This run uses the IHP SG13G2 PDK with a modified .lib file. The gates' delay, capacitance and power values were changed, so the results differ from those of the original IHP SG13G2. The other PDK files (.lef, .gds, wire RC) are unchanged.

<file path="config.mk">
export PLATFORM = ihp-sg13g2
export DESIGN_NAME = check_queue_instr_mux
export DESIGN_NICKNAME = d
export VERILOG_FILES = /design/src/rtl/check_queue_instr_mux_pkg.sv /design/src/rtl/check_queue_instr_mux_sat_counter.sv /design/src/rtl/check_queue_instr_mux.sv
export SDC_FILE = /design/constraint.sdc
export NUM_CORES = 1
export LEC_CHECK = 0
export ABC_CLOCK_PERIOD_IN_PS = 1820
export BUFFER_PORTS_ARGS = -buffer_cell sg13g2_buf_2
export CORE_UTILIZATION = 35
export CTS_CLUSTER_DIAMETER = 50
export CTS_CLUSTER_SIZE = 6
export DETAILED_ROUTE_END_ITERATION = 7
export GPL_ROUTABILITY_DRIVEN = 0
export GPL_TIMING_DRIVEN = 1
export LIB_FILES = /design/modified/sg13g2_stdcell_typ_1p20V_25C.lib
export PLACE_DENSITY = 0.61
export SKIP_LAST_GASP = 1
export SLEW_MARGIN = 30
export SYNTH_ARGS = -nofsm -noshare
export SYNTH_HDL_FRONTEND = slang
export SYNTH_SLANG_ARGS = --single-unit
export TNS_END_PERCENT = 20
</file>
<file path="constraint.sdc">
create_clock -name mx_clk -period 1.82 [get_ports mx_clk]
set_input_delay 0.182 -clock mx_clk [delete_from_list [all_inputs] [get_ports mx_clk]]
set_output_delay 0.182 -clock mx_clk [all_outputs]
set_load 0.01 [all_outputs]
</file>
<file path="src/rtl/check_queue_instr_mux_pkg.sv">
// ---------------------------------------------------------------------------
// check_queue_instr_mux_pkg
// Shared definitions for the fetch-stage instruction source selector:
//   `IWIDTH      global instruction word width (defaults to 32)
//   NOP_WORD_DEF word presented when nothing valid is held (registered mode)
//   src_e        source encoding: SRC_MEM = 0, SRC_QUEUE = 1
// ---------------------------------------------------------------------------
`ifndef IWIDTH
`define IWIDTH 32
`endif

package check_queue_instr_mux_pkg;

    localparam int IWIDTH_DEF = `IWIDTH;
    localparam logic [`IWIDTH-1:0] NOP_WORD_DEF = '0;

    typedef enum logic {
        SRC_MEM   = 1'b0,
        SRC_QUEUE = 1'b1
    } src_e;

endpackage

</file>
<file path="src/rtl/check_queue_instr_mux_sat_counter.sv">
// ---------------------------------------------------------------------------
// sat_counter
// CNT_W-wide up counter that sticks at all-ones instead of wrapping.
// Ports:
//   i_clk  rising-edge clock
//   i_rst  synchronous active-high reset (clears to 0)
//   i_inc  increment request for this cycle
//   o_cnt  current count
// ---------------------------------------------------------------------------
module sat_counter #(
    parameter int CNT_W = 16
) (
    input  logic             i_clk,
    input  logic             i_rst,
    input  logic             i_inc,
    output logic [CNT_W-1:0] o_cnt
);

    logic [CNT_W-1:0] r_cnt;
    logic             w_full;

    assign w_full = &r_cnt;

    always_ff @(posedge i_clk) begin
        if (i_rst) begin
            r_cnt <= '0;
        end else if (i_inc && !w_full) begin
            r_cnt <= r_cnt + 1'b1;
        end
    end

    assign o_cnt = r_cnt;

endmodule

</file>
<file path="src/rtl/check_queue_instr_mux.sv">
// ---------------------------------------------------------------------------
// check_queue_instr_mux
// Fetch-stage instruction source selector. Chooses the instruction queue
// (mx_i_check_queue=1) or instruction memory (0), emits one-cycle consume
// strobes back to the chosen source, tracks which source was consumed last
// and keeps saturating per-source consume counters.
//
// Optional feature macro: MUX_OUT_REG_EN
//   defined   -> mx_o_instr / mx_o_valid come from a one-cycle output register
//   undefined -> mx_o_instr / mx_o_valid are purely combinational
//
// Ports:
//   mx_clk, mx_rst        clock, synchronous active-high reset
//   mx_i_check_queue      source select (1 = queue, 0 = memory)
//   mx_i_queue_instr/valid  queue word and its valid
//   mx_i_mem_instr/valid    memory word and its valid
//   mx_i_stall            downstream stall, blocks all consumption
//   mx_o_instr/valid      selected word and valid
//   mx_o_queue_pop        queue consume strobe
//   mx_o_mem_ack          memory consume strobe
//   mx_o_last_src         source of last consumed word (1 = queue)
//   mx_o_queue_cnt/mem_cnt  saturating consume counters
// ---------------------------------------------------------------------------
module check_queue_instr_mux
    import check_queue_instr_mux_pkg::*;
#(
    parameter int                IWIDTH   = IWIDTH_DEF,
    parameter int                CNT_W    = 16,
    parameter logic [IWIDTH-1:0] NOP_WORD = NOP_WORD_DEF
) (
    input  logic              mx_clk,
    input  logic              mx_rst,
    input  logic              mx_i_check_queue,
    input  logic [IWIDTH-1:0] mx_i_queue_instr,
    input  logic              mx_i_queue_valid,
    input  logic [IWIDTH-1:0] mx_i_mem_instr,
    input  logic              mx_i_mem_valid,
    input  logic              mx_i_stall,
    output logic [IWIDTH-1:0] mx_o_instr,
    output logic              mx_o_valid,
    output logic              mx_o_queue_pop,
    output logic              mx_o_mem_ack,
    output logic              mx_o_last_src,
    output logic [CNT_W-1:0]  mx_o_queue_cnt,
    output logic [CNT_W-1:0]  mx_o_mem_cnt
);

    logic [IWIDTH-1:0] w_sel_instr;
    logic              w_sel_valid;
    logic              w_pop;
    logic              w_ack;
    src_e              r_last_src;

    assign w_sel_instr = mx_i_check_queue ? mx_i_queue_instr : mx_i_mem_instr;
    assign w_sel_valid = mx_i_check_queue ? mx_i_queue_valid : mx_i_mem_valid;

    // Only the selected source can ever be consumed; stall blocks both.
    assign w_pop = mx_i_check_queue  & mx_i_queue_valid & ~mx_i_stall;
    assign w_ack = ~mx_i_check_queue & mx_i_mem_valid   & ~mx_i_stall;

    assign mx_o_queue_pop = w_pop;
    assign mx_o_mem_ack   = w_ack;

    always_ff @(posedge mx_clk) begin
        if (mx_rst) begin
            r_last_src <= SRC_MEM;
        end else if (w_pop) begin
            r_last_src <= SRC_QUEUE;
        end else if (w_ack) begin
            r_last_src <= SRC_MEM;
        end
    end

    assign mx_o_last_src = r_last_src;

    sat_counter #(.CNT_W(CNT_W)) u_queue_cnt (
        .i_clk (mx_clk),
        .i_rst (mx_rst),
        .i_inc (w_pop),
        .o_cnt (mx_o_queue_cnt)
    );

    sat_counter #(.CNT_W(CNT_W)) u_mem_cnt (
        .i_clk (mx_clk),
        .i_rst (mx_rst),
        .i_inc (w_ack),
        .o_cnt (mx_o_mem_cnt)
    );

`ifdef MUX_OUT_REG_EN
    logic [IWIDTH-1:0] r_instr;
    logic              r_valid;

    // Holds only under stall; an idle non-stalled cycle flushes to NOP.
    always_ff @(posedge mx_clk) begin
        if (mx_rst) begin
            r_instr <= NOP_WORD;
            r_valid <= 1'b0;
        end else if (w_pop || w_ack) begin
            r_instr <= w_sel_instr;
            r_valid <= 1'b1;
        end else if (!mx_i_stall) begin
            r_instr <= NOP_WORD;
            r_valid <= 1'b0;
        end
    end

    assign mx_o_instr = r_instr;
    assign mx_o_valid = r_valid;
`else
    assign mx_o_instr = w_sel_instr;
    assign mx_o_valid = w_sel_valid;
`endif

endmodule

</file>
<file path="ihp-sg13g2_excerpts/config.mk">
# From ihp-sg13g2/config.mk (excerpt)
# A value set with ?= is a default, which the design's own settings replace.
export DONT_USE_CELLS += \
sg13g2_lgcp_1 \
sg13g2_sighold \
sg13g2_slgcp_1 \
sg13g2_dfrbp_2
export MIN_ROUTING_LAYER    ?= Metal2
export MAX_ROUTING_LAYER    ?= Metal5
</file>
<file path="ihp-sg13g2_excerpts/tech.lef">
# From ihp-sg13g2/lef/sg13g2_tech.lef (excerpt)
LAYER Metal1
  TYPE ROUTING ;
  DIRECTION HORIZONTAL ;
  PITCH 0.42 ;
  WIDTH 0.16 ;
END Metal1
LAYER Metal2
  TYPE ROUTING ;
  DIRECTION VERTICAL ;
  PITCH 0.48 ;
  WIDTH 0.20 ;
END Metal2
LAYER Metal3
  TYPE ROUTING ;
  DIRECTION HORIZONTAL ;
  PITCH 0.42 ;
  WIDTH 0.20 ;
END Metal3
LAYER Metal4
  TYPE ROUTING ;
  DIRECTION VERTICAL ;
  PITCH 0.48 ;
  WIDTH 0.20 ;
END Metal4
LAYER Metal5
  TYPE ROUTING ;
  DIRECTION HORIZONTAL ;
  PITCH 0.42 ;
  WIDTH 0.20 ;
END Metal5
# From ihp-sg13g2/lef/sg13g2_stdcell.lef (excerpt)
SITE CoreSite
  CLASS CORE ;
  SIZE 0.48 BY 3.78 ;
END CoreSite
</file>
<file path="ihp-sg13g2_excerpts/setRC.tcl">
# From ihp-sg13g2/setRC.tcl (excerpt)
# kohm/um and pF/um, for estimates until the routed wires are extracted.
set_layer_rc -layer Metal2 -resistance 2.53519E-03 -capacitance 1.69121E-04
set_layer_rc -layer Metal3 -resistance 1.54329E-03 -capacitance 1.82832E-04
set_layer_rc -layer Metal4 -resistance 6.31424E-04 -capacitance 1.66454E-04
set_layer_rc -layer Metal5 -resistance 6.84051E-04 -capacitance 8.57431E-05
set_wire_rc -signal -resistance 2.07259E-03 -capacitance 1.73072E-04
set_wire_rc -clock -resistance 2.48603E-03 -capacitance 1.44812E-04
</file>
<file path="ihp-sg13g2_excerpts/modified/cells.lib">
/* modified .lib: these are not the original PDK's values */
/* Excerpt of the modified library that the flow read. It holds, for a selection of cell families,
   the type with the most total area after synthesis of run 1. It also covers part of the worst
   setup path after layout of run 1. Some of that path's arcs have their delay table, with only the
   index points near the path's slews and loads. Where several tables fit an arc's edges, the
   slowest sets its delay; tables that set no delay on this path are left out. The other tables are
   samples, cut to their first index points. Everything else is left out. */
/* /design/modified/sg13g2_stdcell_typ_1p20V_25C.lib (modified) */
library (sg13g2_stdcell_typ_1p20V_25C) {
  delay_model : table_lookup;
  capacitive_load_unit (1,pf);
  leakage_power_unit : "1pW";
  time_unit : "1ns";
  voltage_unit : "1V";
  nom_voltage : 1.2;
  power_lut_template (POWER_7x7ds1) {
    variable_1 : input_transition_time;
    variable_2 : total_output_net_capacitance;
  }
  lu_table_template (TIMING_DELAY_7x7ds1) {
    variable_1 : input_net_transition;
    variable_2 : total_output_net_capacitance;
  }
  power_lut_template (passive_POWER_7x1ds1) {
    variable_1 : input_transition_time;
  }
  cell (sg13g2_a21oi_1) {
    area : 9.072;
    cell_leakage_power : 99.595;
    pin (Y) {
      direction : "output";
      function : "!((A1*A2)+B1)";
    }
    pin (A1) {
      direction : "input";
      capacitance : 0.00340573;
      rise_capacitance : 0.00337409;
      fall_capacitance : 0.00343737;
    }
    pin (A2) {
      direction : "input";
      capacitance : 0.00344592;
      rise_capacitance : 0.00349828;
      fall_capacitance : 0.00339357;
    }
    pin (B1) {
      direction : "input";
      capacitance : 0.00325247;
      rise_capacitance : 0.00333214;
      fall_capacitance : 0.0031728;
    }
  }
  cell (sg13g2_a221oi_1) {
    area : 14.5152;
    pin (Y) {
      direction : "output";
      function : "!((A1*A2)+(B1*B2)+C1)";
      timing () {
        related_pin : "A2";
        timing_sense : negative_unate;
        timing_type : combinational;
        when : "(A1 * B1 * !B2 * !C1)";
        cell_rise (TIMING_DELAY_7x7ds1) {
          index_1 ("0.0186, 0.0966, 0.174");
          index_2 ("0.001, 0.0234");
          values ( \
            "0.0937106, 0.25144", \
            "0.117622, 0.276344", \
            "0.133865, 0.294845" \
          );
        }
      }
    }
    pin (A1) {
      direction : "input";
      capacitance : 0.0033522;
      rise_capacitance : 0.00332361;
      fall_capacitance : 0.00338079;
    }
    pin (A2) {
      direction : "input";
      capacitance : 0.00339279;
      rise_capacitance : 0.00344736;
      fall_capacitance : 0.00333823;
    }
    pin (B1) {
      direction : "input";
      capacitance : 0.00330472;
      rise_capacitance : 0.00329532;
      fall_capacitance : 0.00331412;
    }
    pin (B2) {
      direction : "input";
      capacitance : 0.00341327;
      rise_capacitance : 0.00348633;
      fall_capacitance : 0.00334021;
    }
    pin (C1) {
      direction : "input";
      capacitance : 0.00322717;
      rise_capacitance : 0.00331471;
      fall_capacitance : 0.00313963;
    }
  }
  cell (sg13g2_and3_1) {
    area : 12.7008;
    cell_leakage_power : 233.193;
    pin (X) {
      direction : "output";
      function : "(A*B*C)";
      timing () {
        related_pin : "A";
        timing_sense : positive_unate;
        timing_type : combinational;
        cell_rise (TIMING_DELAY_7x7ds1) {
          index_1 ("0.0186, 0.0966, 0.174");
          index_2 ("0.001, 0.0234");
          values ( \
            "0.0656273, 0.120821", \
            "0.088841, 0.144407", \
            "0.10574, 0.162426" \
          );
        }
      }
    }
    pin (A) {
      direction : "input";
      capacitance : 0.00329644;
      rise_capacitance : 0.00328718;
      fall_capacitance : 0.00330568;
    }
    pin (B) {
      direction : "input";
      capacitance : 0.00326873;
      rise_capacitance : 0.00332349;
      fall_capacitance : 0.00321398;
    }
    pin (C) {
      direction : "input";
      capacitance : 0.00327922;
      rise_capacitance : 0.00334959;
      fall_capacitance : 0.00320886;
    }
  }
  cell (sg13g2_buf_1) {
    area : 7.2576;
    cell_leakage_power : 135.69;
    pin (X) {
      direction : "output";
      function : "A";
      timing () {
        related_pin : "A";
        timing_sense : positive_unate;
        timing_type : combinational;
        cell_rise (TIMING_DELAY_7x7ds1) {
          index_1 ("0.0186, 0.0966");
          index_2 ("0.001, 0.0234");
          values ( \
            "0.0372757, 0.0864863", \
            "0.0622307, 0.111921" \
          );
        }
      }
    }
    pin (A) {
      direction : "input";
      capacitance : 0.00276134;
      rise_capacitance : 0.00279713;
      fall_capacitance : 0.00272554;
    }
  }
  cell (sg13g2_dfrbpq_1) {
    area : 48.9888;
    cell_leakage_power : 796.405;
    pin (Q) {
      direction : "output";
      function : "IQ";
      timing () {
        related_pin : "CLK";
        timing_sense : non_unate;
        timing_type : rising_edge;
        cell_rise (TIMING_DELAY_7x7ds1) {
          index_1 ("0.0186, 0.0966");
          index_2 ("0.0234, 0.039, 0.0648");
          values ( \
            "0.126287, 0.150977, 0.191943", \
            "0.14803, 0.172786, 0.213548" \
          );
        }
      }
    }
    pin (CLK) {
      direction : "input";
      capacitance : 0.00362828;
      rise_capacitance : 0.00388985;
      fall_capacitance : 0.00332312;
      internal_power () {
        rise_power (passive_POWER_7x1ds1) {
          index_1 ("0.0186, 0.0966");
          values ( \
            "0.013698, 0.013219" \
          );
        }
      }
    }
    pin (D) {
      direction : "input";
      capacitance : 0.0018597;
      rise_capacitance : 0.00184648;
      fall_capacitance : 0.00187293;
    }
    pin (RESET_B) {
      direction : "input";
      capacitance : 0.00666352;
      rise_capacitance : 0.00667653;
      fall_capacitance : 0.00665268;
    }
    ff (IQ,IQN) {
      clear : "RESET_B'";
      clocked_on : "CLK";
      next_state : "D";
    }
  }
  cell (sg13g2_inv_1) {
    area : 5.4432;
    cell_leakage_power : 61.1131;
    pin (Y) {
      direction : "output";
      function : "!(A)";
      timing () {
        related_pin : "A";
        timing_sense : negative_unate;
        timing_type : combinational;
        cell_rise (TIMING_DELAY_7x7ds1) {
          index_1 ("0.0186, 0.0966");
          index_2 ("0.001, 0.0234, 0.039");
          values ( \
            "0.0178913, 0.0738603, 0.111479", \
            "0.0346551, 0.11082, 0.149938" \
          );
        }
      }
    }
    pin (A) {
      direction : "input";
      capacitance : 0.00260938;
      rise_capacitance : 0.00265647;
      fall_capacitance : 0.0025623;
    }
  }
  cell (sg13g2_mux2_1) {
    area : 18.144;
    cell_leakage_power : 231.559;
    pin (X) {
      direction : "output";
      function : "(!S*A0)+(S*A1)";
      timing () {
        related_pin : "A0";
        timing_sense : positive_unate;
        timing_type : combinational;
        cell_rise (TIMING_DELAY_7x7ds1) {
          index_1 ("0.0186, 0.0966");
          index_2 ("0.001, 0.0234, 0.039");
          values ( \
            "0.0419918, 0.0795274, 0.103121", \
            "0.0608677, 0.0985802, 0.122225" \
          );
        }
      }
      internal_power () {
        related_pin : "S";
        rise_power (POWER_7x7ds1) {
          index_1 ("0.0186, 0.0966");
          index_2 ("0.001, 0.0234");
          values ( \
            "0.0146136, 0.0152264", \
            "0.0144665, 0.0150482" \
          );
        }
      }
    }
    pin (A0) {
      direction : "input";
      capacitance : 0.00294738;
      rise_capacitance : 0.00299239;
      fall_capacitance : 0.00290236;
    }
    pin (A1) {
      direction : "input";
      capacitance : 0.00305769;
      rise_capacitance : 0.00310251;
      fall_capacitance : 0.00301286;
    }
    pin (S) {
      direction : "input";
      capacitance : 0.00535333;
      rise_capacitance : 0.00540239;
      fall_capacitance : 0.00530427;
    }
  }
  cell (sg13g2_nand4_1) {
    area : 10.8864;
    cell_leakage_power : 78.7517;
    pin (Y) {
      direction : "output";
      function : "!(A*B*C*D)";
      timing () {
        related_pin : "D";
        timing_sense : negative_unate;
        timing_type : combinational;
        cell_fall (TIMING_DELAY_7x7ds1) {
          index_1 ("0.0186, 0.0966");
          index_2 ("0.001, 0.0234");
          values ( \
            "0.0763198, 0.240019", \
            "0.10009, 0.266786" \
          );
        }
      }
    }
    pin (A) {
      direction : "input";
      capacitance : 0.00356008;
      rise_capacitance : 0.00359906;
      fall_capacitance : 0.00352108;
    }
    pin (B) {
      direction : "input";
      capacitance : 0.00373282;
      rise_capacitance : 0.00385266;
      fall_capacitance : 0.00361298;
    }
    pin (C) {
      direction : "input";
      capacitance : 0.00375605;
      rise_capacitance : 0.00389164;
      fall_capacitance : 0.00362045;
    }
    pin (D) {
      direction : "input";
      capacitance : 0.00371918;
      rise_capacitance : 0.00387037;
      fall_capacitance : 0.003568;
    }
  }
  cell (sg13g2_nor2_1) {
    area : 7.2576;
    cell_leakage_power : 63.8511;
    pin (Y) {
      direction : "output";
      function : "!(A+B)";
      timing () {
        related_pin : "A";
        timing_sense : negative_unate;
        timing_type : combinational;
        cell_rise (TIMING_DELAY_7x7ds1) {
          index_1 ("0.0186, 0.0966");
          index_2 ("0.001, 0.0234");
          values ( \
            "0.0360752, 0.148709", \
            "0.0564251, 0.175474" \
          );
        }
      }
      internal_power () {
        related_pin : "B";
        rise_power (POWER_7x7ds1) {
          index_1 ("0.0186, 0.0966, 0.174");
          index_2 ("0.001, 0.0234");
          values ( \
            "0.00360701, 0.00428166", \
            "0.00347231, 0.00387265", \
            "0.00372113, 0.00383694" \
          );
        }
      }
    }
    pin (A) {
      direction : "input";
      capacitance : 0.00307109;
      rise_capacitance : 0.0030423;
      fall_capacitance : 0.00309987;
    }
    pin (B) {
      direction : "input";
      capacitance : 0.00294825;
      rise_capacitance : 0.0030227;
      fall_capacitance : 0.00287379;
    }
  }
  cell (sg13g2_o21ai_1) {
    area : 9.072;
    cell_leakage_power : 107.644;
    pin (Y) {
      direction : "output";
      function : "!((A1+A2)*B1)";
      timing () {
        related_pin : "A1";
        timing_sense : negative_unate;
        timing_type : combinational;
        cell_rise (TIMING_DELAY_7x7ds1) {
          index_1 ("0.0186, 0.0966");
          index_2 ("0.001, 0.0234, 0.039");
          values ( \
            "0.0614942, 0.205737, 0.304505", \
            "0.0877204, 0.235549, 0.334578" \
          );
        }
      }
    }
    pin (A1) {
      direction : "input";
      capacitance : 0.00451788;
      rise_capacitance : 0.004642;
      fall_capacitance : 0.00439375;
    }
    pin (A2) {
      direction : "input";
      capacitance : 0.0044764;
      rise_capacitance : 0.0047269;
      fall_capacitance : 0.0042259;
    }
    pin (B1) {
      direction : "input";
      capacitance : 0.0043009;
      rise_capacitance : 0.00442149;
      fall_capacitance : 0.00418032;
    }
  }
  cell (sg13g2_or4_1) {
    area : 14.5152;
    cell_leakage_power : 186.163;
    pin (X) {
      direction : "output";
      function : "(A+B+C+D)";
      timing () {
        related_pin : "C";
        timing_sense : positive_unate;
        timing_type : combinational;
        cell_fall (TIMING_DELAY_7x7ds1) {
          index_1 ("0.0966, 0.174");
          index_2 ("0.001, 0.0234");
          values ( \
            "0.178434, 0.259603", \
            "0.198305, 0.280268" \
          );
        }
      }
    }
    pin (A) {
      direction : "input";
      capacitance : 0.00279488;
      rise_capacitance : 0.0028091;
      fall_capacitance : 0.00278065;
    }
    pin (B) {
      direction : "input";
      capacitance : 0.00269692;
      rise_capacitance : 0.00273483;
      fall_capacitance : 0.00265902;
    }
    pin (C) {
      direction : "input";
      capacitance : 0.00266154;
      rise_capacitance : 0.0027166;
      fall_capacitance : 0.00260649;
    }
    pin (D) {
      direction : "input";
      capacitance : 0.00257287;
      rise_capacitance : 0.0026855;
      fall_capacitance : 0.00246025;
    }
  }
  cell (sg13g2_tiehi) {
    area : 7.2576;
    cell_leakage_power : 62.1307;
    pin (L_HI) {
      direction : "output";
      function : "1";
    }
  }
}
</file>
Results with the modified .lib:
Word level (Yosys, flattened, before mapping)
Cells that the tools add are included.
- register bits after elaboration: 33
- output and inout port bits: 68
- word-level logic and storage cells: 22
- add/sub/neg operators: 2
- multiplexer cells: 4
- bitwise gates (word level): 6
- reductions and logical operators: 7
- operator list (cell ; number):
    $add A16 B1 Y16 const B ; 2
    $mux W32 ; 1
    $reduce_and A16 Y1 ; 2
    $and A1 B1 Y1 ; 4
    $mux W1 ; 3
    $logic_and A1 B1 Y1 ; 2
    $logic_not A1 Y1 ; 2
    $not A1 Y1 ; 2
    $reduce_bool A2 Y1 ; 1

Depth between registers and ports, before layout
Gate-level depths: netlist of run 1.
- depth in word-level cells: 5
- mapped depth: 7
- gate-level depth less buffers: 5

Modules after synthesis
Synthesis of run 1 repeated with hierarchy kept, for this count alone.
- cell total of the unflattened synthesis: 234
- area total of the unflattened synthesis: 3902.8 um^2
- by module, submodules not included (module ; times used ; cells an instance ; area an instance (um^2) ; sequential area each (um^2)):
    sat_counter ; 2 ; 94 ; 1500.5 ; 783.8
    check_queue_instr_mux ; 1 ; 46 ; 901.8 ; 49.0

Worst setup path after synthesis of run 1
No wires, ideal clock.
- kind: input port to flip-flop
- start point: input port mx_i_check_queue
- end point: register u_mem_cnt.r_cnt[14], in the netlist u_mem_cnt.o_cnt[14]
- setup time: 0.076 ns
- arrival: 0.932 ns
- data required time: 1.744 ns
- path slack: 0.812 ns
- stages on the path: 6
- buffers on the path: 2
- cells stage by stage: buf_2 > nand2b_1 > or4_1 > buf_1 > or4_1 > a221oi_1
- longest elaborated chain between the ends: 4
- RTL lines (what ; line ; RTL):
    start: declaration ; check_queue_instr_mux.sv:33 ; input logic mx_i_check_queue,
    $not A1 Y1 ; check_queue_instr_mux.sv:59 ; assign w_ack = ~mx_i_check_queue & mx_i_mem_valid & ~mx_i_stall;
    $and A1 B1 Y1 (2 in series) ; check_queue_instr_mux.sv:59 ;
    $logic_and A1 B1 Y1 ; check_queue_instr_mux_sat_counter.sv:27 ; end else if (i_inc && !w_full) begin
    end signal: assignment ; check_queue_instr_mux_sat_counter.sv:28 ; r_cnt <= r_cnt + 1'b1;
    end: declaration ; check_queue_instr_mux_sat_counter.sv:19 ; logic [CNT_W-1:0] r_cnt;
No other way between the ends.
A chain may end at the register's enable or synchronous reset.

Final worst setup path of run 1
- start point: register u_mem_cnt.r_cnt[0], in the netlist u_mem_cnt.o_cnt[0]
- end point: register u_mem_cnt.r_cnt[14], in the netlist u_mem_cnt.o_cnt[14]
- longest elaborated chain between the ends: 3
- elaborated cells between the ends (all ways): 4
- those cells by class: add/sub: 1; reduce/logical: 3
- RTL lines (what):
    branches (longest 3 deep; another with $add A16 B1 Y16)
Parallel ways; which one is timed is not known.

Use of the excerpt's cells after synthesis of run 1
- cells by type (cell type ; number ; area (um^2)):
    dfrbpq_1 ; 33 ; 1616.6
    mux2_1 ; 48 ; 870.9
    nor2_1 ; 28 ; 203.2
    nand4_1 ; 11 ; 119.8
    a21oi_1 ; 13 ; 117.9
    inv_1 ; 15 ; 81.6
    buf_1 ; 11 ; 79.8
    o21ai_1 ; 6 ; 54.4
    a221oi_1 ; 2 ; 29.0
    or4_1 ; 2 ; 29.0
    and3_1 ; 2 ; 25.4
    tiehi ; 1 ; 7.3
    other types (14) ; 76 ; 745.7
    all cells ; 248 ; 3980.8

Cell delays on the worst setup path of the routed design of run 1
Extracted parasitics: loads include the wires, and delays are computed at the effective capacitance, not at the whole load.
- kind: flip-flop to flip-flop
- clock arrival at the launching flip-flop: 0.1663 ns
- arc by arc (cell type ; pins ; transitions ; wire delay to the input (ns) ; input transition (ns) ; fanout ; load capacitance (pF) ; cell delay (ns) ; arrival at the output (ns)):
    dfrbpq_1 ; CLK -> Q ; rise -> rise ; 0.0000 ; 0.0319 ; 7 ; 0.0359 ; 0.1495 ; 0.3158
    nand4_1 ; D -> Y ; rise -> fall ; 0.0003 ; 0.0859 ; 5 ; 0.0217 ; 0.2505 ; 0.5666
    or4_1 ; D -> X ; fall -> fall ; 0.0002 ; 0.2431 ; 7 ; 0.0320 ; 0.2960 ; 0.8628
    or4_1 ; C -> X ; fall -> fall ; 0.0009 ; 0.1223 ; 2 ; 0.0109 ; 0.2209 ; 1.0846
    a221oi_1 ; A2 -> Y ; fall -> rise ; 0.0001 ; 0.0629 ; 1 ; 0.0054 ; 0.1387 ; 1.2234
- arrival: 1.2235 ns
- data required time: 1.9063 ns
- path slack: 0.6828 ns

Results with the modified .lib:
==> out/qor.csv, run 1 <==
stage,metric,value,unit
floorplanning,start_util,36.8,%
layout,layout.nets,498,
timing,slew_headroom,83.0,%
timing,maxSlewViolCount,0,
placement,pre_cts_slack,0.688,ns
timing,final.setup.tns,0,ns
floorplanning,die_y,142,um
critical_path,crit_arrival,1.22,ns
critical_path,crit_required,1.91,ns
critical_path,end_kind,flip-flop,
floorplanning,core_area,10800,sq um
pwr,pwr_density_cell,344,nW/um^2
timing,finalSetupViolCount,0,
detailed_routing,drc_errors,0,
placement,dp_hpwl,9.28,mm
timing,worst_pin_slew,0.426,ns
synthesis,avgSynthCellArea,16.1,sq um
critical_path,cp_slowest_cell,or4_1,
critical_path,crit_fanout,7,
clock_network,clk_latency,0.17,ns
clock_network,hold_buffers,0,
floorplanning,taps,0,
pwr,p_leak,381,nW
synthesis,synth_cell_types,26,
clock_network,clkSinkCount,33,
run,maxCapViolCount,0,
critical_path,startpoint_type,flip-flop,
timing,rsz0062_at_grt,no,
hold_path,holdCritPathClass,in -> reg,
critical_path,crit_buf_inv,0,
clock_network,clockRootBuffer,buf_4,
global_routing,grt_usage,7.34,%
floorplanning,dieArea,20100,sq um
detailed_routing,metal3_length,4.51,mm
placement,place_area,5450,sq um
floorplanning,die_w,142,um
detailed_routing,metal2Wirelength,6.28,mm
critical_path,slowest_delay,0.30,ns
critical_path,timing.rr.start,u_mem_cnt.o_cnt[0],
clock_network,clkTransAtPathRegs,0.03,ns
critical_path,crit_chain,"nand4_1, or4_1, or4_1, a221oi_1",
global_routing,grt_pass1_vias,2281,
clock_network,cts_htree_levels,3,
detailed_routing,vias_per_cell,5.34,
detailed_routing,vias,2314,
critical_path,critPathKind,reg -> reg,
timing,fin_ws,0.683,ns
global_routing,antenna_found_initial,0,
floorplanning,fp-row-count,27,
layout,fin_area,5650,sq um
layout,syn2layout_area_growth,41.9,%
global_routing,grt_pass1_wl,16.3,mm
layout,drive_above_1_share,36.3,%
clock_network,numCtsBuffers,9,
pwr,total_power,1.94,mW
clock_network,clk_path_buf_depth,2,
critical_path,critPathTopFamily,simple AND/OR/NAND/NOR gates,
floorplanning,ios,138,
timing,max_freq,879,MHz
clock_network,ctsResizeCount,0,
layout,finish.utilization,52.2,%
timing,fin_crit,1.14,ns
timing,min_period_over_period,62.5,%
critical_path,startpoint,u_mem_cnt.o_cnt[0],
layout,antennaDiodeCount,0,
clock_network,cts_tree,done,
critical_path,worst_path_most_repeated_cell,or4_1,
synthesis,yosysWarnings,1,
timing,drv_fanout,0,
clock_network,postCtsSetupBuffers,0,
global_routing,grt.overflow.total,0,
detailed_routing,drtIter0Drc,91,
detailed_routing,wl_metal4,203,um
synthesis,syn-cell-area,3980,sq um
detailed_routing,routed_wl,11.0,mm
status,status,completed,
synthesis,synth_seq_area_share,40.6,%
timing,hold_violations,0,
pwr,ir_drop,4380,uV
detailed_routing,ant_nets,0,
detailed_routing,drtPass1Iterations,4,
placement,portBuffers,137,
global_routing,grt_start_max_net_pins,9,
timing,clock_skew,0.00399,ns
synthesis,syn_inst,248,
hold_path,hp-start,mx_rst,
detailed_routing,avgRoutedWirePerCell,25.4,um
synthesis,synth_seq_cells,33,
-- path summary, 6_finish.rpt --
path                          to  slack [ns]  cells after the start
max          u_mem_cnt.o_cnt[14]        0.68                      4
min          u_mem_cnt.o_cnt[14]        0.15                      2
max reg2reg  u_mem_cnt.o_cnt[14]        0.68                      4
min reg2reg        mx_o_last_src        0.20                      2
-- per-layer routing --
layer	part of all wire, %	vias up	global-route usage, %
Metal5	0	-	0
Metal4	1.8	0	0
Metal3	41	38	10.8
Metal2	57	1028	19.6
Metal1	-	1248	-
-- cells by family after synthesis --
| family | after synthesis | share of synthesized area (%) |
|---|---|---|
| AO/OA/AOI/OAI | 21 | 5.06 |
| buffers and inverters | 27 | 4.28 |
| flip-flops | 33 | 40.6 |
| multiplexers | 48 | 21.9 |
| other | 1 | 0.182 |
| AND/OR/NAND/NOR | 118 | 28.0 |
-- worst register-to-register path, stage delays in order, from the launching register on --
cell	delay [ns]
dfrbpq_1	0.15
nand4_1	0.25
or4_1	0.30
or4_1	0.22
a221oi_1	0.14
-- flip-flops by register name, indices dropped and copies added (netlist names) --
name and cells:
u_mem_cnt.o_cnt 16, u_queue_cnt.o_cnt 16, mx_o_last_src 1
-- through the flow --
| stage | cells | hold slack, ns |
|---|---|---|
| final | 433 | 0.154 |
| after global routing | 433 | 0.153 |
| after CTS | 433 | 0.154 |
| after detailed placement | 417 | 0.195 |
| after global placement | 417 | 0.190 |
| after floorplan | 280 | 0.194 |
-- synth_stat cells, drive strengths merged --
master / count / area share (%)
buf: 12 / 2.2
nand4: 11 / 3.0
and3: 2 / 0.64
inv: 15 / 2.1
or2: 4 / 0.96
a221oi: 2 / 0.73
or4: 2 / 0.73
mux2: 48 / 22
tiehi: 1 / 0.18
a21oi: 13 / 3.0
nand3: 4 / 0.91
nand3b: 2 / 0.64
dfrbpq: 33 / 41
nor3: 16 / 3.6
nor2b: 13 / 3.0
and4: 1 / 0.36
or3: 3 / 1.0
nor2: 28 / 5.1
nand2b: 2 / 0.46
nor4: 17 / 5.2
o21ai: 6 / 1.4
nand2: 13 / 2.4
-- layout by cell type, fill, tap and decap left out, drive strengths merged --
master  synthesis  routed
mux2           48      48
nor2b          13      13
a221oi          2       2
inv            15      15
nand2b          2       2
nand4          11      11
nor4           17      17
nand2          13      13
tiehi           1      33
and4            1       1
or2             4       4
nand3           4       4
buf            12     165
o21ai           6       6
nand3b          2       2
a21oi          13      13
or4             2       2
nor2           28      28
or3             3       3
dfrbpq         33      33
and3            2       2
nor3           16      16
-- final cells by class --
cell class              instances  area (sq um)
flip-flops and latches         33          1620
clock buffers                  16           194
repair buffers                149          1330
multi-input cells             187          2190
fillers                       660          5180
inverters                      15          81.6
tie cells                      33           240
-- power breakdown --
part	internal [mW]	switching [mW]
Clock	0.268	0.217
Sequential	1.22	0.00309
Combinational	0.138	0.0947
(Power assumes the default switching activity.)
==> run 2: changes to the inputs <==
--- a/config.mk
+++ b/config.mk
@@ -5,7 +5,7 @@
 export SDC_FILE = /design/constraint.sdc
 export NUM_CORES = 1
 export LEC_CHECK = 0
-export ABC_CLOCK_PERIOD_IN_PS = 1820
+export ABC_CLOCK_PERIOD_IN_PS = 1000
 export BUFFER_PORTS_ARGS = -buffer_cell sg13g2_buf_2
 export CORE_UTILIZATION = 35
 export CTS_CLUSTER_DIAMETER = 50
@@ -14,7 +14,7 @@
 export GPL_ROUTABILITY_DRIVEN = 0
 export GPL_TIMING_DRIVEN = 1
 export LIB_FILES = /design/modified/sg13g2_stdcell_typ_1p20V_25C.lib
-export PLACE_DENSITY = 0.61
+export PLACE_DENSITY = 0.64
 export SKIP_LAST_GASP = 1
 export SLEW_MARGIN = 30
 export SYNTH_ARGS = -nofsm -noshare
==> constraint.sdc (replaced) <==
create_clock -name mx_clk -period 1 [get_ports mx_clk]
set_input_delay 0.1 -clock mx_clk [delete_from_list [all_inputs] [get_ports mx_clk]]
set_output_delay 0.1 -clock mx_clk [all_outputs]
set_load 0.01 [all_outputs]
Results with the modified .lib:
==> out/qor.csv, run 2 (same netlist as run 1, synthesis figures left out) <==
stage,metric,value,unit
pwr,p_leak,369,nW
global_routing,grt.overflow.total,0,
critical_path,startpoint,u_mem_cnt.o_cnt[0],
status,status,completed,
clock_network,numCtsBuffers,9,
critical_path,r2r_end,u_mem_cnt.o_cnt[9],
critical_path,rrSetupSlack,0.08,ns
global_routing,grt_usage,7.36,%
floorplanning,die_w,142,um
timing,fin_ws,0.0759,ns
pwr,ir_drop,5480,uV
placement,portBuffers,137,
layout,syn2layout_area_growth,44.8,%
timing,hold_slack,0.0665,ns
timing,min_period_over_period,92.4,%
clock_network,hold_buffers,0,
timing,clock_skew,0.00432,ns
critical_path,startpoint_type,flip-flop,
floorplanning,core_area,10800,sq um
critical_path,crit_arrival,1.03,ns
placement,numPlacedInstances,433,
critical_path,timing.rr.start,u_mem_cnt.o_cnt[0],
timing,fin_crit,0.924,ns
clock_network,cts_htree_levels,3,
clock_network,cts_tree,done,
detailed_routing,routed_wl,10.8,mm
placement,pre_cts_slack,0.0888,ns
global_routing,grt_pass1_vias,2364,
floorplanning,dieArea,20100,sq um
timing,finalSetupViolCount,0,
critical_path,crit_path_end,u_mem_cnt.o_cnt[9],
critical_path,crit_required,1.11,ns
timing,final.setup.tns,0,ns
global_routing,grt_pass1_wl,16.2,mm
pwr,pwr_density_cell,614,nW/um^2
clock_network,clkSinkCount,33,
critical_path,reg2reg_depth,5,
timing,slew_headroom,90.1,%
critical_path,critPathKind,reg -> reg,
hold_path,holdCritPathClass,in -> reg,
clock_network,clockRootBuffer,buf_4,
detailed_routing,drtPass1Iterations,4,
detailed_routing,vias,2349,
layout,final_common_cell,buf_2,
detailed_routing,drc_errors,0,
layout,final_cell_mix,"144 x buf_2, 48 x mux2_1, 33 x dfrbpq_1, 33 x tiehi",
clock_network,clk_path_buf_depth,2,
detailed_routing,ant_nets,0,
global_routing,grt_start_max_net_pins,9,
floorplanning,taps,0,
placement,dp_hpwl,9.13,mm
global_routing,antenna_found_initial,0,
clock_network,ctsResizeCount,0,
layout,drive_above_1_share,35.0,%
timing,hold_violations,0,
timing,drv_fanout,0,
layout,layout.nets,514,
run,maxCapViolCount,0,
timing,rsz0062_at_grt,no,
timing,max_freq,1080,MHz
detailed_routing,avgRoutedWirePerCell,24.1,um
critical_path,end_kind,flip-flop,
critical_path,crit_fanout,7,
clock_network,postCtsSetupBuffers,0,
floorplanning,ios,138,
layout,antennaDiodeCount,0,
floorplanning,die_y,142,um
layout,fin_cells,449,
timing,maxSlewViolCount,0,
floorplanning,start_util,36.8,%
detailed_routing,vias_per_cell,5.23,
timing,worst_pin_slew,0.247,ns
clock_network,clkTransAtPathRegs,0.03,ns
detailed_routing,drtIter0Drc,140,
clock_network,clk_latency,0.17,ns
floorplanning,fp-row-count,27,
## run 2: changes by cell type in the layout (fill, tap and decap cells not counted)
| cell | change |
|---|---|
| buf_1 | +16 |
## run 2: stage by stage
stage	utilization (%)	instance area [sq um]	total power, mW
final	53.2	5760	3.54
after detailed placement	51.4	5570	2.68
after floorplan	-	4210	2.47
after CTS	53.2	5760	3.57
after global routing	53.2	5760	3.66
after global placement	51.4	5570	2.67
## run 2: worst min-delay path by stage
stage | slack (ns) | endpoint | from | cells past startpoint
after detailed placement | 0.20 | mx_o_last_src | mx_o_last_src | 2
after global placement | 0.19 | mx_o_last_src | mx_o_last_src | 2
after floorplan | 0.19 | mx_o_last_src | mx_o_last_src | 2
after CTS | 0.06 | u_mem_cnt.o_cnt[4] | mx_rst | 2
after global routing | 0.05 | u_mem_cnt.o_cnt[4] | mx_rst | 2
final | 0.07 | u_mem_cnt.o_cnt[4] | mx_rst | 2
## run 2: power by group
group / switching, mW / total, mW / internal (mW)
Sequential: 0.00576 / 2.23 / 2.22
Clock: 0.397 / 0.886 / 0.488
Combinational: 0.171 / 0.426 / 0.254
Total: 0.574 / 3.54 / 2.97
## run 2: final cells by class
| cell class | instances | area [sq um] |
|---|---|---|
| fill | 672 | 5060 |
| sequential | 33 | 1620 |
| timing repair buffer | 165 | 1450 |
| clock buffer | 16 | 194 |
| multi-input combinational | 187 | 2190 |
| inverter | 15 | 81.6 |
| tie | 33 | 240 |
## run 2: routing by layer
layer	GRT usage, %	vias up	wire, um
Metal5	0	-	0
Metal4	0	0	188
Metal3	10.4	35	4250
Metal2	20.2	1029	6380
Metal1	-	1285	-
## run 2: worst max-delay path: stages (launching register included)
cell and delay [ns]:
dfrbpq_1 0.15, nand4_1 0.15, or4_1 0.19, buf_1 0.10
nor4_1 0.16, mux2_1 0.11
==> run 3: changes to the inputs <==
--- a/config.mk
+++ b/config.mk
@@ -7,14 +7,14 @@
 export LEC_CHECK = 0
 export ABC_CLOCK_PERIOD_IN_PS = 1000
 export BUFFER_PORTS_ARGS = -buffer_cell sg13g2_buf_2
-export CORE_UTILIZATION = 35
+export CORE_UTILIZATION = 42
 export CTS_CLUSTER_DIAMETER = 50
 export CTS_CLUSTER_SIZE = 6
 export DETAILED_ROUTE_END_ITERATION = 7
 export GPL_ROUTABILITY_DRIVEN = 0
 export GPL_TIMING_DRIVEN = 1
 export LIB_FILES = /design/modified/sg13g2_stdcell_typ_1p20V_25C.lib
-export PLACE_DENSITY = 0.64
+export PLACE_DENSITY = 0.75
 export SKIP_LAST_GASP = 1
 export SLEW_MARGIN = 30
 export SYNTH_ARGS = -nofsm -noshare
Results with the modified .lib:
==> out/qor.csv, run 3 (same netlist as run 1, synthesis figures left out) <==
stage,metric,value,unit
status,status,completed,
timing,fin_ws,0.0836,ns
global_routing,antenna_found_initial,0,
layout,final_cell_mix,"145 x buf_2, 48 x mux2_1, 33 x dfrbpq_1, 33 x tiehi, 28 x nor2_1",
layout,antennaDiodeCount,0,
layout,finish.utilization,62.9,%
detailed_routing,drtIter0Drc,105,
global_routing,grt_pass1_wl,16.8,mm
global_routing,grt_usage,8.62,%
floorplanning,core_area,9160,sq um
critical_path,end_kind,primary output,
clock_network,clkSinkCount,33,
placement,pre_cts_slack,0.0840,ns
placement,place_area,5570,sq um
floorplanning,taps,0,
clock_network,numCtsBuffers,9,
timing,drv_fanout,0,
timing,maxSlewViolCount,0,
floorplanning,ios,138,
detailed_routing,metal3_length,4.30,mm
timing,min_period_over_period,91.6,%
layout,fin_cells,449,
critical_path,critPathKind,in -> out,
pwr,ir_drop,5150,uV
clock_network,cts_tree,done,
clock_network,ctsResizeCount,0,
layout,fin_area,5770,sq um
layout,final_common_cell,buf_2,
timing,finalSetupViolCount,0,
placement,portBuffers,137,
timing,final.setup.tns,0,ns
timing,hold_slack,0.123,ns
critical_path,rrSetupSlack,0.10,ns
floorplanning,start_util,43.4,%
clock_network,hold_buffers,0,
detailed_routing,drc_errors,0,
timing,clock_skew,0.00485,ns
placement,numPlacedInstances,433,
detailed_routing,avgRoutedWirePerCell,24.6,um
detailed_routing,routed_wl,11.0,mm
pwr,total_power,3.54,mW
placement,dp_hpwl,9.48,mm
clock_network,postCtsSetupBuffers,0,
layout,drive_above_1_share,35.2,%
critical_path,crit_arrival,0.82,ns
floorplanning,die_y,132,um
timing,worst_pin_slew,0.245,ns
detailed_routing,ant_nets,0,
timing,slew_headroom,90.2,%
global_routing,grt.overflow.total,0,
layout,syn2layout_area_growth,44.8,%
detailed_routing,vias_per_cell,5.31,
clock_network,clk_path_buf_depth,2,
clock_network,clkTransAtPathRegs,0.03,ns
clock_network,clockRootBuffer,buf_4,
clock_network,cts_htree_levels,3,
timing,hold_violations,0,
layout,layout.nets,514,
critical_path,crit_fanout,8,
timing,rsz0062_at_grt,no,
clock_network,clk_latency,0.17,ns
floorplanning,fp-row-count,25,
detailed_routing,drtPass1Iterations,4,
timing,fin_crit,0.916,ns
pwr,p_leak,268,nW
run,maxCapViolCount,0,
detailed_routing,vias,2382,
floorplanning,die_w,132,um
global_routing,grt_pass1_vias,2422,
critical_path,startpoint_type,primary input,
detailed_routing,wl_metal4,194,um
global_routing,grt_start_max_net_pins,9,
detailed_routing,metal2Wirelength,6.56,mm
pwr,pwr_density_cell,613,nW/um^2
critical_path,crit_required,0.90,ns
floorplanning,dieArea,17500,sq um
hold_path,holdCritPathClass,in -> reg,
timing,max_freq,1090,MHz
[run 3: changes by cell type in the layout (fill, tap and decap cells not counted)]
cell and change:
buf_1 -1, buf_2 +1
[run 3: worst paths after layout]
path,start,end,depth (start not counted)
worst max register to register,u_mem_cnt.o_cnt[0],u_mem_cnt.o_cnt[1],6
worst min-delay path,mx_rst,u_queue_cnt.o_cnt[9],3
worst min register to register,mx_o_last_src,mx_o_last_src,2
worst max-delay path,mx_i_check_queue,mx_o_instr[31],6
[run 3: layout make-up]
class                           count  area [sq um]
Clock buffer                       16           194
Fill cell                         492          3400
Multi-Input combinational cell    187          2190
Tie cell                           33           240
Timing Repair Buffer              165          1450
Inverter                           15          81.6
Sequential cell                    33          1620
[run 3: critical path: stages]
cell	delay, ns
buf_2	0.08
buf_1	0.13
buf_1	0.14
buf_1	0.18
mux2_1	0.12
buf_2	0.06
[run 3: where the power goes]
part           total [mW]  switching (mW)  internal [mW]
combinational       0.431           0.176          0.255
sequential           2.23         0.00542           2.22
clock               0.874           0.386          0.488
[run 3: metal layers]
layer | vias to the layer above | track usage (%) | part of all wire (%)
Metal1 | 1287 | - | -
Metal2 | 1055 | 23.8 | 59
Metal3 | 40 | 12.1 | 39
Metal4 | 0 | 0 | 1.8
Metal5 | - | 0 | 0
